===== src/rtl/uart_tx_fifo.sv =====
// Byte FIFO and launch sequencer feeding uart_tx: buffers producer bytes and issues one
// start pulse per byte, pacing on the transmitter's busy flag and flagging a missing busy.
module uart_tx_fifo #(
  parameter int DEPTH       = 16,
  parameter int ARM_TIMEOUT = 4
) (
  input  logic                     clk,
  input  logic                     rst,
  input  logic [7:0]               i_data,
  input  logic                     i_valid,
  output logic                     o_ready,
  input  logic                     i_flush,
  output logic [7:0]               o_tx_data,
  output logic                     o_tx_start,
  input  logic                     i_tx_busy,
  output logic [$clog2(DEPTH):0]   o_count,
  output logic                     o_empty,
  output logic                     o_err
);

  localparam int AW = $clog2(DEPTH);
  localparam int CW = AW + 1;
  localparam int TW = $clog2(ARM_TIMEOUT + 1);

  typedef enum logic [1:0] {
    S_IDLE = 2'd0,
    S_ARM  = 2'd1,
    S_SEND = 2'd2
  } state_e;

  state_e          state_q, state_d;
  logic [AW-1:0]   wr_ptr_q, wr_ptr_d;
  logic [AW-1:0]   rd_ptr_q, rd_ptr_d;
  logic [CW-1:0]   count_q, count_d;
  logic [TW-1:0]   timer_q, timer_d;
  logic [7:0]      tx_data_q, tx_data_d;
  logic            tx_start_q, tx_start_d;
  logic            err_q, err_d;
  logic            err_set_s;
  logic            wr_en_s;
  logic            launch_s;
  logic [7:0]      mem_q [DEPTH];

  // Ready looks only at the registered count, so a same-cycle pop never frees a full FIFO.
  assign o_ready    = !rst && (count_q != CW'(DEPTH)) && !i_flush;
  assign o_empty    = (count_q == CW'(0));
  assign o_count    = count_q;
  assign o_tx_data  = tx_data_q;
  assign o_tx_start = tx_start_q;
  assign o_err      = err_q;

  assign wr_en_s  = i_valid && o_ready;
  assign launch_s = (state_q == S_IDLE) && (count_q != CW'(0)) && !i_tx_busy && !i_flush;

  // FIFO pointer and occupancy update; flush overrides any write or launch.
  always_comb begin
    wr_ptr_d = wr_ptr_q;
    rd_ptr_d = rd_ptr_q;
    count_d  = count_q;
    if (i_flush) begin
      wr_ptr_d = AW'(0);
      rd_ptr_d = AW'(0);
      count_d  = CW'(0);
    end else begin
      wr_ptr_d = wr_en_s  ? (wr_ptr_q + AW'(1)) : wr_ptr_q;
      rd_ptr_d = launch_s ? (rd_ptr_q + AW'(1)) : rd_ptr_q;
      case ({wr_en_s, launch_s})
        2'b10:   count_d = count_q + CW'(1);
        2'b01:   count_d = count_q - CW'(1);
        default: count_d = count_q;
      endcase
    end
  end

  // Launch sequencer; ARM/SEND keep running through a flush so the in-flight byte finishes.
  always_comb begin
    state_d    = state_q;
    timer_d    = timer_q;
    tx_data_d  = tx_data_q;
    tx_start_d = 1'b0;
    err_set_s  = 1'b0;
    case (state_q)
      S_IDLE: begin
        if (launch_s) begin
          tx_data_d  = mem_q[rd_ptr_q];
          tx_start_d = 1'b1;
          timer_d    = TW'(0);
          state_d    = S_ARM;
        end else begin
          state_d    = S_IDLE;
        end
      end
      S_ARM: begin
        if (i_tx_busy) begin
          state_d = S_SEND;
        end else if (timer_q == TW'(ARM_TIMEOUT - 1)) begin
          err_set_s = 1'b1;
          state_d   = S_IDLE;
        end else begin
          timer_d   = timer_q + TW'(1);
        end
      end
      S_SEND: begin
        if (!i_tx_busy) begin
          state_d = S_IDLE;
        end else begin
          state_d = S_SEND;
        end
      end
      default: state_d = S_IDLE;
    endcase
    err_d = i_flush ? 1'b0 : (err_set_s ? 1'b1 : err_q);
  end

  // Control and output registers.
  always_ff @(posedge clk or posedge rst) begin
    if (rst) begin
      state_q    <= S_IDLE;
      wr_ptr_q   <= AW'(0);
      rd_ptr_q   <= AW'(0);
      count_q    <= CW'(0);
      timer_q    <= TW'(0);
      tx_data_q  <= 8'h00;
      tx_start_q <= 1'b0;
      err_q      <= 1'b0;
    end else begin
      state_q    <= state_d;
      wr_ptr_q   <= wr_ptr_d;
      rd_ptr_q   <= rd_ptr_d;
      count_q    <= count_d;
      timer_q    <= timer_d;
      tx_data_q  <= tx_data_d;
      tx_start_q <= tx_start_d;
      err_q      <= err_d;
    end
  end

  // Storage array; contents are don't-care until counted, so it carries no reset.
  always_ff @(posedge clk) begin
    if (wr_en_s) begin
      mem_q[wr_ptr_q] <= i_data;
    end
  end

endmodule


===== config.mk =====
export PLATFORM = asap7
export DESIGN_NAME = uart_tx_fifo
export DESIGN_NICKNAME = d
export VERILOG_FILES = /design/src/rtl/uart_tx_fifo.sv
export SDC_FILE = /design/constraint.sdc
export NUM_CORES = 1
export LEC_CHECK = 0
export ABC_CLOCK_PERIOD_IN_PS = 420
export BUFFER_PORTS_ARGS = -buffer_cell BUFx2_ASAP7_75t_R
export CAP_MARGIN = 10
export CELL_PAD_IN_SITES_DETAIL_PLACEMENT = 0
export CELL_PAD_IN_SITES_GLOBAL_PLACEMENT = 1
export CORE_UTILIZATION = 50
export CORNER = BC
export CTS_CLUSTER_SIZE = 10
export DETAILED_ROUTE_END_ITERATION = 12
export PLACE_DENSITY_LB_ADDON = 0.1
export SYNTH_ARGS = -nofsm -noshare
export SYNTH_HDL_FRONTEND = slang
export SYNTH_SLANG_ARGS = --single-unit

===== constraint.sdc =====
# times in ps, capacitances in fF
create_clock -name clk -period 420 [get_ports clk]
set_input_delay 84 -clock clk [delete_from_list [all_inputs] [get_ports clk]]
set_output_delay 84 -clock clk [all_outputs]
set_load 1 [all_outputs]

==> results of run 1 <==
[synthesized netlist by cell type]
library cell / count / area share (%)
AOI21x1: 2 / 0.21
OA211x2: 63 / 6.7
AND3x1: 18 / 1.4
BUFx3: 1 / 0.080
AO21x1: 109 / 8.7
AND4x1: 9 / 0.84
OR2x2: 3 / 0.24
AND4x2: 1 / 0.11
DFFHQNx1: 128 / 34
AO211x2: 1 / 0.21
AND5x1: 4 / 0.43
FAx1: 2 / 0.37
AND2x2: 13 / 1.0
TIEHIx1: 1 / 0.040
INVx1: 95 / 3.8
BUFx2: 69 / 4.6
OR3x1: 36 / 2.9
AOI211x1: 2 / 0.32
AO32x1: 6 / 0.64
DFFASRHQNx1: 28 / 9.7
NAND2x1: 100 / 8.0
OAI21x1: 16 / 1.7
OR5x1: 2 / 0.21
XOR2x2: 1 / 0.15
NOR2x1: 105 / 8.4
OA21x2: 32 / 3.0
XNOR2x2: 3 / 0.44
OR4x1: 4 / 0.37
INVx2: 1 / 0.053
NOR3x1: 3 / 0.44
AO221x1: 4 / 0.53
[stage by stage]
| step | area, um^2 | total power [mW] | hold WS, ps |
|---|---|---|---|
| 6_report | 117 | 1.72 | 35.1 |
| 5_1_grt | 117 | 1.76 | 36.4 |
| 4_1_cts | 117 | 1.72 | 35.6 |
| 3_5_place_dp | 111 | 1.14 | 35.4 |
| 3_3_place_gp | 111 | 1.14 | 34.9 |
| 2_1_floorplan | 110 | 1.07 | 34.1 |
[logic make-up (layout without fill, tap and decap cells)]
kind of cell | Yosys count | in the layout | share of synthesized area [%]
AO/OA/AOI/OAI | 235 | 235 | 22.1
XOR/XNOR | 4 | 4 | 0.588
adder cells (fa/ha/maj) | 2 | 2 | 0.374
buffers and inverters | 166 | 165 | 8.55
flip-flops | 156 | 156 | 43.9
other | 1 | 28 | 0.0401
AND/OR/NAND/NOR | 298 | 298 | 24.4
[worst max-delay path, cell delays in order, from the launching register on]
cell and delay, ps:
DFFASRHQNx1 55, AND4x2 37, AOI21x1 17, AND2x2 20, BUFx2 14
[report_power, final]
group / total, mW / leakage, nW / internal (mW) / switching [mW]
sequential: 0.699 / 19.4 / 0.640 / 0.0597
combinational: 0.425 / 49.0 / 0.212 / 0.213
clock: 0.595 / 5.54 / 0.369 / 0.225
total: 1.72 / 73.9 / 1.22 / 0.498
[layer usage]
layer	share of wire, %	vias up	GRT usage [%]
M1	-	2848	-
M2	40	4074	21.0
M3	51	310	19.3
M4	6.2	43	1.95
M5	2.4	0	2.28
M6	0	0	0
M7	0	-	0
[worst paths after layout]
| path | start | endpoint | cells past startpoint |
|---|---|---|---|
| max in group asynchronous | rst | o_tx_data[5] | 2 |
| setup / recovery | o_count[2] | o_ready | 4 |
| hold / removal | mem_q[7][3] | mem_q[7][3] | 1 |
| hold reg to reg | mem_q[7][3] | mem_q[7][3] | 1 |
| min in group asynchronous | rst | o_count[3] | 2 |
| setup reg to reg | o_count[2] | o_count[3] | 10 |
[cell type report]
cell class / count / share of cell area (%)
Clock buffer: 27 / 4.67
Clock inverter: 5 / 0.385
Inverter: 96 / 3.59
Multi-Input combinational cell: 539 / 44.2
Sequential cell: 156 / 40.8
Tap cell: 108 / 2.68
Tie cell: 28 / 1.04
Timing Repair Buffer: 37 / 2.60
[sequential cells by signal, indices dropped and copies added (netlist names)]
name	flops
mem_q	128
o_tx_data	8
o_count	5
rd_ptr_q	4
wr_ptr_q	4
timer_q	3
state_q	2
o_err	1
o_tx_start	1
==> flow_metrics.tcl, run 1 <==
set metrics [dict create \
    critPathCaptureType "primary output" \
    timing.final.crit_share_pct 69.1 \
    ioPinCount 30 \
    clock_sinks 156 \
    hold_buffers 0 \
    p_per_area_mw_per_mm2 14600 \
    vias 7275 \
    status "finished clean" \
    avgSynthCellArea_um2 0.127 \
    diodes 0 \
    clkSlewWorstSetupHoldPaths_ps 14 \
    ys_seq_area_share_pct 43.9 \
    drt_iter0_markers 171 \
    relSlewSlack_pct 44.1 \
    netlist_instances 862 \
    initial_utilization_pct 50.8 \
    multi_input_area_um2 51.8 \
    grt_pass1_vias 6458 \
    rsz0062_at_grt "false" \
    grt_pass1_wl_um 3290 \
    area.growth.synth_to_final_pct 7.51 \
    synth_cell_types 31 \
    hold_viol_final 0 \
    firstDrtPassIters 4 \
    crit_type "register to primary output" \
    die_width_um 16.8 \
    worstMarginPinSlew_ps 179 \
    fin_cells 996 \
    drv_slew 0 \
    clk_latency_ps 63 \
    cts.htree.levels 4 \
    wl_um 2110 \
    via_per_inst 7.30 \
    rrSetupSlack_ps 133 \
    vdd_drop_max_v 0.00405 \
    core_region_area_um2 215 \
    dp_slack_ps 111 \
    period_minus_slack_ps 290 \
    cts_tree "done" \
    wl_m4_um 130 \
    layout_common_cells "DFFHQNx1, AO21x1, NOR2x1, NAND2x1, INVx1" \
    fin_skew_ps 4.76 \
    setup_viol 0 \
    rows 54 \
    final_common_cell "DFFHQNx1" \
    placed_cells 964 \
    grt-ovfl-total 0 \
    grt_start_max_net_pins 33 \
    cp.arrival_ps 206 \
    final_util_pct 54.6 \
    fin_nets 890 \
    dpl.hpwl_um 1420 \
    root_buffer "BUFx4" \
    gp_congestion 0.560 \
    netlist_area_um2 109 \
    wl_per_cell_um 2.12 \
    tns_ps 0 \
    start_kind "register" \
    cap_violations 0 \
    ctsResizeCount 0 \
    ys_ff_latch 156 \
    m2_length_um 855 \
    final_antenna_net_count 0 \
    io_buffers 29 \
    cts_inserted_buffers 17 \
    dieHeight_um 16.8 \
    crit_path_max_fanout 5 \
    worst_slack_ps 130 \
    num-fill-cells 1150 \
    final-seq-area_um2 47.9 \
    cts_max_path_buffers 2 \
    fmax_mhz 3450 \
    drive_above_1_share_pct 21.1 \
    grt_use_total_pct 9.19 \
    post-cts-setup-buffers 0 \
    hold_class "register to register" \
    cp.required_ps 336 \
    p_leak_nw 73.9 \
    dr_wl_m3_um 1080 \
    post-route-drc-count 0 \
    yosysWarnings 1 \
    die_area_um2 281 \
]
Note: power is estimated with default switching activity, not from simulation.
==> inputs of run 2 (changes only) <==
- ABC_CLOCK_PERIOD_IN_PS: 420 -> 260
- CORE_UTILIZATION: 50 -> 45
- clock period: 420 -> 260 ps (I/O delays scaled with it)
==> flow_metrics.tcl, run 2 (synthesis gave the netlist of run 1 again) <==
set metrics [dict create \
    core_region_area_um2 239 \
    p_leak_nw 76.1 \
    drive_above_1_share_pct 24.0 \
    diodes 0 \
    path_cells "AND5x1 > OR5x1 > NOR2x2 > FAx1 > INVx1 > FAx1 > INVx1 > OR2x2 > AND4x1 > OR3x1" \
    switching_share_pct 31.5 \
    hold_start "i_tx_busy" \
    timing.final.crit_share_pct 100 \
    relSlewSlack_pct 66.7 \
    grt_pass1_wl_um 3430 \
    rsz0062_at_grt "true" \
    p_total_mw 2.65 \
    critPathCaptureType "register" \
    critPathSlowestCell "DFFASRHQNx1" \
    largest_reg_flops 128 \
    cp_slowest_stage_delay_ps 50 \
    root_buffer "BUFx4" \
    rows 57 \
    grt_pass1_vias 6753 \
    dp_slack_ps -0.910 \
    switching_power_mw 0.835 \
    rr_startpoint "o_count[1]" \
    cts_max_path_buffers 2 \
    cap_violations 0 \
    fin_skew_ps 4.30 \
    grt-ovfl-total 0 \
    setup_viol 1 \
    grt_use_total_pct 8.91 \
    status "finished, violations left" \
    critical_path_buf_inv_count 2 \
    p_seq_share_pct 41.7 \
    wl_per_cell_um 2.11 \
    crit_path_max_fanout 4 \
    worstMarginPinSlew_ps 106 \
    clkSlewWorstSetupHoldPaths_ps 13 \
    fmax_mhz 3840 \
    internal_power_mw 1.82 \
    hold_viol_final 0 \
    largest_register "mem_q" \
    dpl.hpwl_um 1490 \
    clk_latency_ps 63 \
    final_antenna_net_count 0 \
    clock_sinks 156 \
    final_common_cell "DFFHQNx1" \
    start_kind "register" \
    die_area_um2 309 \
    cts_inserted_buffers 17 \
    die_width_um 17.6 \
    p_per_area_mw_per_mm2 22200 \
    cts_tree "done" \
    vias 7232 \
    area.growth.synth_to_final_pct 9.20 \
    firstDrtPassIters 4 \
    worst_slack_ps -0.736 \
    grt_start_max_net_pins 47 \
    layout_common_cells "DFFHQNx1, AO21x1, NOR2x1, NAND2x1, INVx1" \
    endpoint "o_count[3]" \
    violations "negative setup slack" \
    hold_class "input pin to register" \
    drt_iter0_markers 172 \
    vdd_drop_max_v 0.00594 \
    hold_buffers 0 \
    cp.required_ps 307 \
    dieHeight_um 17.6 \
    ioPinCount 30 \
    crit_type "register to register" \
    period_minus_slack_ps 261 \
    io_buffers 29 \
    combPwrFrac_pct 28.5 \
    crit_path_start "o_count[1]" \
    drv_slew 0 \
    gp_congestion 0.572 \
    crit_cells 10 \
    worstReg2RegEnd "o_count[3]" \
    post-route-drc-count 0 \
    rrSetupSlack_ps -0.7 \
    fin_nets 923 \
    pwr-share-clk_pct 29.8 \
    via_per_inst 6.99 \
    initial_utilization_pct 45.8 \
    path_delay_family "simple AND/OR/NAND/NOR gates" \
    wl_um 2180 \
    cts.htree.levels 4 \
    cp.arrival_ps 308 \
    reg2reg_depth 10 \
]
[run 2: cell count changes in the layout (fill, tap and decap cells not counted), sizes merged]
cell / change
INV: +7
BUF: +26
[run 2: area by class of cell]
cell class | count | area [um^2]
clock buffer | 20 | 3.59
clock inverter | 12 | 1.08
fill | 1253 | 119
inverter | 96 | 4.21
multi-input combinational | 539 | 51.9
sequential | 156 | 47.9
tap | 114 | 3.32
tie | 28 | 1.22
timing repair buffer | 70 | 5.93
[run 2: power groups by stage]
stage	clock, mW	sequential (mW)	combinational [mW]
4_1_cts	0.798	1.11	0.759
6_report	0.789	1.11	0.756
3_5_place_dp	0	1.14	0.755
3_3_place_gp	0	1.13	0.750
5_1_grt	0.828	1.11	0.790
2_1_floorplan	0	1.13	0.601
[run 2: worst min-delay path: stages]
cell	delay [ps]
BUFx2	13
OAI21x1	6
OA21x2	12
[run 2: worst min-delay path by stage]
| stage | cells after the start | slack (ps) | endpoint |
|---|---|---|---|
| after detailed placement | 1 | 35 | mem_q[7][1] |
| final | 3 | 8 | timer_q[0] |
| after CTS | 3 | 6 | timer_q[0] |
| after global routing | 3 | 4 | timer_q[0] |
| after floorplan | 1 | 34 | mem_q[7][0] |
| after global placement | 1 | 35 | mem_q[7][0] |
[run 2: what timing repair did]
item | 4_1_cts | 5_1_grt
setup buffers | 1 | 0
gates resized for setup | 0 | 0
hold endpoints to repair | 0 | 0
endpoints found under the setup margin | 2 | 1
pin swaps | 2 | 0
[run 2: through the flow]
step | TNS [ps] | instance area (um^2) | hold slack (ps) | instances | util, %
after CTS | 0 | 119 | 5.83 | 1035 | 50.0
after global routing | -9.29 | 119 | 3.99 | 1035 | 50.0
final | -0.736 | 119 | 7.87 | 1035 | 50.0
after detailed placement | -0.910 | 114 | 35.1 | 1002 | 48.0
after global placement | 0 | 114 | 34.8 | 1002 | 48.0
after floorplan | -66.6 | 111 | 34.1 | 889 | -
[run 2: layer usage]
layer	wire length (um)	up-vias	track usage, %	part of all wire, %
M1	-	2914	-	-
M2	880	4013	19.9	40
M3	1150	266	19.4	52
M4	119	39	2.14	5.5
M5	38	0	1.77	1.7
M6	0	0	0	0
M7	0	-	0	0
==> inputs of run 3 (changes only) <==
- RECOVER_POWER: unset -> 50
- SKIP_CTS_REPAIR_TIMING: unset -> 1
==> flow_metrics.tcl, run 3 (synthesis gave the netlist of run 1 again) <==
set metrics [dict create \
    status "finished clean" \
    grt_start_max_net_pins 47 \
    wl_um 2200 \
    wl_per_cell_um 2.12 \
    pwr-share-clk_pct 29.8 \
    largest_reg_flops 128 \
    crit_type "register to register" \
    die_width_um 17.6 \
    via_per_inst 7.01 \
    path_cells "AND5x1 > OR5x1 > NOR2x2 > FAx1 > INVx1 > FAx1 > INVx1 > OR2x2 > AND4x1 > OR3x1" \
    wl_m4_um 108 \
    cap_violations 0 \
    io_buffers 29 \
    rows 57 \
    critPathCaptureType "register" \
    cts_tree "done" \
    cp.required_ps 307 \
    switching_share_pct 31.6 \
    die_area_um2 309 \
    clk_latency_ps 64 \
    ioPinCount 30 \
    grt_pass1_vias 6751 \
    grt_pass1_wl_um 3430 \
    setup_viol 0 \
    crit_path_max_fanout 4 \
    final_antenna_net_count 0 \
    rsz0062_at_grt "true" \
    rrSetupSlack_ps 3 \
    cts.htree.levels 4 \
    tns_ps 0 \
    clkSlewWorstSetupHoldPaths_ps 13 \
    core_region_area_um2 239 \
    cts_inserted_buffers 17 \
    p_seq_share_pct 41.7 \
    hold_class "input pin to register" \
    cp.arrival_ps 304 \
    gp_congestion 0.572 \
    grt_use_total_pct 8.91 \
    diodes 0 \
    dieHeight_um 17.6 \
    start_kind "register" \
    vdd_drop_max_v 0.00594 \
    root_buffer "BUFx4" \
    grt-ovfl-total 0 \
    drt_iter0_markers 198 \
    fin_skew_ps 4.11 \
    final_common_cell "DFFHQNx1" \
    cp_slowest_stage_delay_ps 50 \
    initial_utilization_pct 45.8 \
    combPwrFrac_pct 28.5 \
    dpl.hpwl_um 1490 \
    switching_power_mw 0.837 \
    largest_register "mem_q" \
    p_leak_nw 75.8 \
    dr_wl_m3_um 1150 \
    m2_length_um 894 \
    critPathSlowestCell "DFFASRHQNx1" \
    period_minus_slack_ps 257 \
    firstDrtPassIters 4 \
    num-fill-cells 1259 \
    fin_nets 924 \
    fmax_mhz 3890 \
    timing.final.crit_share_pct 98.9 \
    layout_common_cells "DFFHQNx1, AO21x1, NOR2x1, NAND2x1, INVx1" \
    relSlewSlack_pct 67.1 \
    internal_power_mw 1.81 \
    post-route-drc-count 0 \
    drv_slew 0 \
    vias 7260 \
    cts_max_path_buffers 2 \
    drive_above_1_share_pct 24.2 \
    area.growth.synth_to_final_pct 9.14 \
    clock_sinks 156 \
    worstMarginPinSlew_ps 105 \
    p_per_area_mw_per_mm2 22300 \
    final_util_pct 49.9 \
    hold_viol_final 0 \
]
==> run 3: area by class of cell <==
| class | instances | area [um^2] | share of cell area [%] |
|---|---|---|---|
| Clock buffer | 20 | 3.59 | 3.01 |
| Clock inverter | 12 | 1.08 | 0.906 |
| Inverter | 96 | 4.23 | 3.55 |
| Multi-Input combinational cell | 539 | 51.9 | 43.6 |
| Sequential cell | 156 | 47.9 | 40.2 |
| Tap cell | 114 | 3.32 | 2.79 |
| Tie cell | 28 | 1.22 | 1.03 |
| Timing Repair Buffer | 71 | 5.85 | 4.91 |
==> run 3: power by group through the flow <==
stage / Sequential, mW / Combinational, mW / Clock [mW]
floorplan: 1.13 / 0.601 / 0
finish: 1.11 / 0.756 / 0.789
global route: 1.11 / 0.790 / 0.828
global placement: 1.13 / 0.750 / 0
CTS: 1.11 / 0.757 / 0.798
detailed placement: 1.14 / 0.755 / 0
==> run 3: critical path: cells and delay by family (launching register included) <==
| family | cells | cell delay [ps] |
|---|---|---|
| buf+inv | 2 | 37 |
| fa+ha+maj | 2 | 33 |
| simple gates | 6 | 121 |
| flops | 1 | 50 |
==> run 3: per-layer routing <==
layer	up-vias	GRT usage, %	share of wire [%]
M7	-	0	0
M6	0	0	0
M5	0	1.77	1.7
M4	37	2.14	4.9
M3	236	19.3	53
M2	4071	19.9	41
M1	2916	-	-
==> run 3: through the flow <==
step | power (mW) | std cells | setup slack (ps) | area [um^2] | hold WS (ps)
after floorplan | 1.73 | 889 | -38.1 | 111 | 34.1
after global placement | 1.88 | 1002 | 1.74 | 114 | 34.8
after detailed placement | 1.89 | 1002 | -0.910 | 114 | 35.1
after CTS | 2.66 | 1034 | -4.35 | 119 | 5.83
after global routing | 2.73 | 1036 | -5.74 | 119 | 3.99
final | 2.65 | 1036 | 2.84 | 119 | 7.79
==> run 3: worst paths after layout <==
path / cells after the start / from / endpoint
min reg2reg: 1 / mem_q[7][1] / mem_q[7][1]
min in group asynchronous: 3 / rst / rd_ptr_q[0]
min: 3 / i_tx_busy / state_q[1]
max: 10 / o_count[1] / o_count[3]
max in group asynchronous: 4 / rst / o_count[4]
max reg2reg: 10 / o_count[1] / o_count[3]
